**src/rtl/hazard_control_unit.sv**
```systemverilog
// hazard_control_unit: load-use stall, branch flush and memory-busy freeze
// control for a classic five-stage pipeline. Control outputs are
// combinational so a hazard stalls in the cycle it is presented; only the
// stall-cycle statistic is registered.
//
// state      | meaning
// -----------+----------------------------------------------------------
// RUN        | normal flow; a load-use hazard stalls here for one cycle
// LOAD_STALL | extra load-latency bubbles; cnt holds the remaining count
module hazard_control_unit #(
  parameter int REG_ADDR_W      = 5,
  parameter int LOAD_LATENCY    = 1,
  parameter int ZERO_REG_IGNORE = 1,
  parameter int CNT_W           = 16
) (
  input  logic                  clk,
  input  logic                  rst_n,
  input  logic                  ID_EX_memRead,
  input  logic [REG_ADDR_W-1:0] ID_EX_rt,
  input  logic [REG_ADDR_W-1:0] IF_ID_rs,
  input  logic [REG_ADDR_W-1:0] IF_ID_rt,
  input  logic                  IF_ID_rs_used,
  input  logic                  IF_ID_rt_used,
  input  logic                  branch_taken,
  input  logic                  mem_busy,
  input  logic                  stat_clear,
  output logic                  PCWrite,
  output logic                  IF_IDWrite,
  output logic                  ID_EXWrite,
  output logic                  EX_MEMWrite,
  output logic                  memRegWriteSelection,
  output logic                  IF_IDFlush,
  output logic                  ID_EXFlush,
  output logic                  stall_active,
  output logic [CNT_W-1:0]      stall_cycles
);

  typedef enum logic {RUN, LOAD_STALL} state_t;

  // The first hazard cycle is spent in RUN, so LOAD_STALL covers the rest.
  localparam logic [3:0] STALL_INIT = 4'(LOAD_LATENCY - 1);

  state_t     state, state_nxt;
  logic [3:0] cnt, cnt_nxt;
  logic       rs_match, rt_match, rt_is_zero, hazard;

  assign rs_match   = IF_ID_rs_used && (IF_ID_rs == ID_EX_rt);
  assign rt_match   = IF_ID_rt_used && (IF_ID_rt == ID_EX_rt);
  assign rt_is_zero = (ZERO_REG_IGNORE != 0) && (ID_EX_rt == '0);
  assign hazard     = ID_EX_memRead && (rs_match || rt_match) && !rt_is_zero;

  // State and remaining-cycle register with synchronous active-low reset.
  always_ff @(posedge clk) begin
    if (!rst_n) begin
      state <= RUN;
      cnt   <= 4'd0;
    end else begin
      state <= state_nxt;
      cnt   <= cnt_nxt;
    end
  end

  // Prioritised next-state and control decode: reset, freeze, flush, stall.
  always_comb begin
    state_nxt            = state;
    cnt_nxt              = cnt;
    PCWrite              = 1'b1;
    IF_IDWrite           = 1'b1;
    ID_EXWrite           = 1'b1;
    EX_MEMWrite          = 1'b1;
    memRegWriteSelection = 1'b0;
    IF_IDFlush           = 1'b0;
    ID_EXFlush           = 1'b0;
    if (!rst_n) begin
      state_nxt = RUN;
      cnt_nxt   = 4'd0;
    end else if (mem_busy) begin
      // Frozen stages keep their contents, so branch/hazard are seen later.
      PCWrite     = 1'b0;
      IF_IDWrite  = 1'b0;
      ID_EXWrite  = 1'b0;
      EX_MEMWrite = 1'b0;
    end else if (branch_taken) begin
      IF_IDFlush = 1'b1;
      ID_EXFlush = 1'b1;
      state_nxt  = RUN;
      cnt_nxt    = 4'd0;
    end else if (state == LOAD_STALL) begin
      // ID/EX holds a bubble now, so its memRead is not looked at.
      PCWrite              = 1'b0;
      IF_IDWrite           = 1'b0;
      memRegWriteSelection = 1'b1;
      cnt_nxt              = cnt - 4'd1;
      if (cnt == 4'd1) state_nxt = RUN;
    end else if (hazard) begin
      PCWrite              = 1'b0;
      IF_IDWrite           = 1'b0;
      memRegWriteSelection = 1'b1;
      if (LOAD_LATENCY > 1) begin
        state_nxt = LOAD_STALL;
        cnt_nxt   = STALL_INIT;
      end
    end
  end

  assign stall_active = ~PCWrite;

  // Saturating count of cycles with the PC held; clear beats increment.
  always_ff @(posedge clk) begin
    if (!rst_n || stat_clear) begin
      stall_cycles <= '0;
    end else if (!PCWrite && (stall_cycles != {CNT_W{1'b1}})) begin
      stall_cycles <= stall_cycles + 1'b1;
    end
  end

endmodule
```
**config.mk**
```make
export PLATFORM = ihp-sg13g2
export DESIGN_NAME = hazard_control_unit
export DESIGN_NICKNAME = d
export VERILOG_FILES = /design/src/rtl/hazard_control_unit.sv
export SDC_FILE = /design/constraint.sdc
export NUM_CORES = 1
export LEC_CHECK = 0
export ABC_AREA = 1
export BUFFER_PORTS_ARGS = -buffer_cell sg13g2_buf_1
export CAP_MARGIN = 20
export CORE_ASPECT_RATIO = 0.9
export CORE_MARGIN = 20
export CORE_UTILIZATION = 40
export CTS_CLUSTER_DIAMETER = 60
export DETAILED_ROUTE_END_ITERATION = 10
export GPL_ROUTABILITY_DRIVEN = 0
export MAX_ROUTING_LAYER = Metal4
export PLACE_DENSITY = 0.66
export RECOVER_POWER = 25
export SYNTH_ARGS = -nofsm -noshare
export SYNTH_HDL_FRONTEND = slang
export SYNTH_SLANG_ARGS = --single-unit
```
**constraint.sdc**
```tcl
create_clock -name clk -period 1.35 [get_ports clk]
set_input_delay 0.0675 -clock clk [delete_from_list [all_inputs] [get_ports clk]]
set_output_delay 0.0675 -clock clk [all_outputs]
set_load 0.02 [all_outputs]
```
==> results.toml, run 1 <==
[logic_synthesis]
yosys.cell_types.count = 21
yosysWarnings = 1
synthFlopType = "dfrbpq_1"
ys_seq_area_frac = 0.4238
synth_top_cell_by_area = "dfrbpq_1"
syn-cell-area_um2 = 2428
synth_seq_cells = 21
synth_top_area_frac = 0.4238
synth.area.top_cells = "dfrbpq_1, nand2_1, a21oi_1, nor2_1, inv_1"
synthCells = 187
synth.avg_cell_area_um2 = 12.98

[detailed_routing]
finalWirelength_um = 5018
final_antenna_net_count = 0
drc = 0
firstDrtPassIters = 4
wire_per_inst_um = 17.79
via_per_inst = 4.738
drt_first_iter_violations = 33
vias = 1336

[sta]
min_period_over_period = 1.114
drv_fanout = 0
max_freq_mhz = 664.8
setup_violations = 16
finalSetupTns_ps = -1885
rsz0062_at_grt = "true"
worst_pin_slew_ps = 254.4
max-slew-margin-rel = 0.8986
maxSlewViolCount = 0
fin_ws_ps = -154.3
hold_viol_final = 0
clock_skew_ps = 3.686
layout_min_cycle_time_ps = 1504

[global_route]
grt_pass1_wl_um = 8028
grt_util_all_layers = 0.07254
overflow = 0
grt_max_degree = 9
antenna_found_initial = 0
grt_pass1_vias = 1470

[clocking]
clock_latency_ps = 190
cts_sinks = 21
cts_hold_buf = 0
cts.path.max_buffers = 2
numCtsBuffers = 5
cts-root-buf = "buf_4"
cts_tree = "built"
htreeDepth = 2
cts.clk_slew.worst_paths_ps = 40

[power]
p_per_area_nw_per_um2 = 389.3
peakVddDrop_v = 0.002942
power_mw = 1.260
cellLeakagePower_nw = 153.2

[floorplan]
io_pins = 47
core_um2 = 5552
taps = 0
rows = 18
dieHeight_um = 113.9
start_util = 0.4373
dieWidth_um = 122.1
dieArea_um2 = 13910

[place]
port_buffers = 46
dpl.hpwl_um = 4067
place_ws_ps = -129.3

[critical_path]
reg2regPathDepth = 11
end_kind = "flop"
worstReg2RegStart = "stall_cycles[1]"
cp.required_ps = 1420
crit_type = "reg -> reg"
start_kind = "flop"
path_max_fanout = 8
crit_arrival_ps = 1570
reg2reg_setup_slack_ps = -150
r2r_end = "stall_cycles[2]"

[run]
maxCapViolCount = 0

[final_layout]
final_util = 0.5830
diodes = 0
fin_nets = 304
layout-drive-gt1-share = 0.1312
num-fill-cells = 331
area_delta_synth_final_pct = 33.33

[status]
status = "finished, violations left"
failed_checks = "setup timing"

[worst_hold_path]
hold_path_class = "in -> reg"
hp-start = "stat_clear"
hold_depth = 4
min_to = "stall_cycles[9]"
kinds of logic after synthesis:
| group | count (synthesis) | share of synthesized area |
|---|---|---|
| AND/OR/NAND/NOR | 96 | 0.3281 |
| buffers and inverters | 35 | 0.09567 |
| flip-flops | 21 | 0.4238 |
| AO/OA/AOI/OAI | 24 | 0.08969 |
| XOR/XNOR | 10 | 0.05979 |
| other | 1 | 0.002990 |
how the worst max path moves through the flow:
stage,from,cells after the start,to,slack (ps)
floorplan,stall_cycles[1],11,stall_cycles[6],-90
global placement,stall_cycles[1],11,stall_cycles[0],-40
detailed placement,stall_cycles[1],11,stall_cycles[2],-130
CTS,stall_cycles[1],11,stall_cycles[0],-130
global route,stall_cycles[1],11,stall_cycles[13],-310
finish,stall_cycles[1],11,stall_cycles[2],-150
critical path, cell delays in order, from the launching register on:
cell,delay [ps]
dfrbpq_2,190
nand2_2,60
nor3_2,80
nand4_1,190
nor3_2,120
nand3_1,140
nor3_2,100
nand3_1,160
buf_4,150
nand3_1,70
nand2_1,60
nor2_1,60
cells in the mapped netlist (2+ instances only):
cell type  count
nor3_1         7
nor2_1        22
nand3_1       15
xnor2_1        6
nand2_2        2
xor2_1         4
nand2_1       35
dfrbpq_1      21
a21oi_1       19
nor3_2         3
buf_4          2
buf_1          3
nand2b_1       3
inv_1         29
nor2b_1        6
o21ai_1        5
per-layer routing:
metal	routed length [um]	vias up	GRT usage
Metal2	2783	549	0.1309
Metal4	45	0	0
Metal5	0	-	-
Metal3	2189	8	0.08347
Metal1	-	779	-
power by group:
group | switching, mW | total, mW | internal (mW)
clock network | 0.141 | 0.284 | 0.143
registers | 0.00434 | 0.858 | 0.854
logic | 0.0718 | 0.118 | 0.0461
repair_timing:
action	CTS	global route
pin swaps	0	2
setup buffers	3	2
endpoints found under the setup margin	16	16
gates cloned	0	0
gates resized for setup	8	8
state kept, by name (all words and copies together), names as in the netlist:
| name | flops |
|---|---|
| cnt | 4 |
| stall_cycles | 16 |
| state | 1 |
placed cells by master (no fill, tap or decap), drive strengths merged:
master / Yosys / final
tiehi: 1 / 21
a21oi: 19 / 19
nand2: 37 / 37
xor2: 4 / 4
and2: 1 / 1
buf: 6 / 78
dfrbpq: 21 / 21
nor3: 10 / 10
nor2b: 6 / 6
o21ai: 5 / 5
nand3: 15 / 15
nor4: 1 / 1
xnor2: 6 / 6
nand4: 1 / 1
inv: 29 / 32
nand2b: 3 / 3
nor2: 22 / 22
final cells by class:
class / count / area, um^2 / share of cell area
Sequential cell: 21 / 1036 / 0.3201
Clock buffer: 5 / 72.58 / 0.02242
Timing Repair Buffer: 73 / 573.4 / 0.1771
Inverter: 29 / 157.9 / 0.04877
Clock inverter: 3 / 16.33 / 0.005045
Tie cell: 21 / 152.4 / 0.04709
Multi-Input combinational cell: 130 / 1228 / 0.3795
per-stage QoR:
| step | cells | hold slack [ps] | area, um^2 |
|---|---|---|---|
| 6_report | 282 | 122.4 | 3237 |
| 5_1_grt | 282 | 140.3 | 3237 |
| 4_1_cts | 281 | 123.8 | 3199 |
| 3_5_place_dp | 270 | 284.8 | 3037 |
| 3_3_place_gp | 270 | 287.0 | 3037 |
| 2_1_floorplan | 207 | 193.5 | 2598 |
Note: power is estimated with default switching activity, not from simulation.
==> run 2, diff against run 1 <==
- PLACE_DENSITY: 0.66 -> 0.64
- clock period: 1.35 -> 1.85 ns (I/O delays scaled with it)
==> run 2 against run 1 <==
The flow now finishes without violations. Design area is 7.1% lower. Highest routed layer unchanged. Combinational power down 35%. First-iteration DRC count did not move. Sequential power down 27%. Register-to-register slack better by 330 ps. Die area stayed put. Critical endpoint is now stall_cycles[10]. Power down 28%. Wire length fell by 9.0%. Critical path depth grew 1. Via count decreased by 4.6%. Fmax fell by 10%. Sequential share of layout area rose by 2.2 points.
==> results.toml, run 2 (synthesis gave the netlist of run 1 again) <==
[status]
status = "completed"

[sta]
hold_viol_final = 0
maxSlewViolCount = 0
setup_violations = 0
layout_min_cycle_time_ps = 1675
min_period_over_period = 0.9054
clock_skew_ps = 2.827
max-slew-margin-rel = 0.8792
max_freq_mhz = 597.0
fin_ws_ps = 175.1
worst_pin_slew_ps = 302.8
drv_fanout = 0
hold_ws_ps = 171.8

[clocking]
cts_hold_buf = 0
clock_latency_ps = 190
cts-root-buf = "buf_4"
cts.path.max_buffers = 2
cts_sinks = 21
htreeDepth = 2
cts_tree = "built"
cts.clk_slew.worst_paths_ps = 40
numCtsBuffers = 5

[critical_path]
crit_slowest_cell = "dfrbpq_1"
reg2reg_setup_slack_ps = 180
cp.depth = 12
end_kind = "flop"
crit_type = "reg -> reg"
path_common_cell = "nor3_2"
path_buf_inv = 2
path_max_fanout = 7
crit_arrival_ps = 1740
critPathTopFamily = "simple AND/OR/NAND/NOR gates"
crit_chain = "nand2_2 > nor3_2 > nand4_1 > nor3_2 > nand3_1 > nor3_2 > nand3_1 > buf_1 > nand2_2 > buf_2 > nand2_1 > a21oi_1"
critPathMaxStageDelay_ps = 220
start_kind = "flop"
cp.required_ps = 1910
reg2regPathDepth = 12

[final_layout]
largest_register = "stall_cycles"
final_common_cell = "buf_1"
largest_reg_flops = 16
num-fill-cells = 344
fin_nets = 288
top_regs = "stall_cycles (16), cnt (4), state (1)"
layout-drive-gt1-share = 0.04887
diodes = 0
most-common-layout-cells = "buf_1, nand2_1, inv_1"
finalNonFillerCells = 266
area_delta_synth_final_pct = 23.84

[power]
p_per_area_nw_per_um2 = 303.0
power_mw = 0.9108
cellLeakagePower_nw = 164.2
peakVddDrop_v = 0.002607

[place]
place_ws_ps = 113.9
port_buffers = 46
dp_cells = 252
dpl.hpwl_um = 3788

[floorplan]
taps = 0
io_pins = 47
rows = 18
core_um2 = 5552
dieArea_um2 = 13910
dieHeight_um = 113.9
start_util = 0.4373
dieWidth_um = 122.1

[detailed_routing]
finalWirelength_um = 4567
final_antenna_net_count = 0
vias = 1275
metal4_length_um = 100
via_per_inst = 4.793
drt_first_iter_violations = 33
wl_metal2_um = 2354
drc = 0
firstDrtPassIters = 4
wire_per_inst_um = 17.17
dr_wl_metal3_um = 2111

[global_route]
globalRoute.busiestLayer = "Metal2"
grt_max_degree = 8
use_metal3 = 0.08161
grt.metal4_usage = 0
grt_pass1_vias = 1365
grt_pass1_wl_um = 7581
use_metal2 = 0.1264
grt_util_all_layers = 0.07044
overflow = 0
antenna_found_initial = 0

[worst_hold_path]
hold_depth = 3
hold_path_class = "in -> reg"

[run]
maxCapViolCount = 0
==> run 2: final timing paths <==
| kind | start | to |
|---|---|---|
| worst max-delay path | stall_cycles[0] | stall_cycles[10] |
| worst min-delay path | rst_n | cnt[0] |
| worst max register to register | stall_cycles[0] | stall_cycles[10] |
| worst min register to register | state | state |
==> run 2: final cells by class <==
type / instances / area [um^2] / area share
multi-input combinational: 130 / 1159 / 0.3856
sequential: 21 / 1029 / 0.3422
timing repair buffer: 57 / 419.1 / 0.1394
inverter: 29 / 157.9 / 0.05250
tie: 21 / 152.4 / 0.05069
clock buffer: 5 / 72.58 / 0.02414
clock inverter: 3 / 16.33 / 0.005432
==> run 2: worst min-delay path, stage by stage <==
cell and delay (ps):
buf_1 80, o21ai_1 110, a21oi_1 50
==> run 2: power by group <==
part | switching [mW] | internal [mW]
Sequential | 0.00367 | 0.623
Clock | 0.103 | 0.104
Combinational | 0.0480 | 0.0287
==> run 2: what timing repair did <==
action	CTS	global route
setup buffers	0	6
setup endpoints to repair	0	5
resized for setup	0	3
==> run 2: routing by layer <==
metal | part of all wire | vias to the layer above
Metal1 | - | 738
Metal2 | 0.52 | 524
Metal3 | 0.46 | 13
Metal4 | 0.022 | 0
Metal5 | 0 | -
==> run 2: per-stage QoR <==
stage | cell area [um^2] | TNS, ps | utilization
3_3_place_gp | 2869 | 0 | 0.5167
3_5_place_dp | 2869 | 0 | 0.5167
2_1_floorplan | 2573 | 0 | -
6_report | 3006 | 0 | 0.5415
5_1_grt | 3006 | -53.17 | 0.5415
4_1_cts | 2957 | 0 | 0.5327
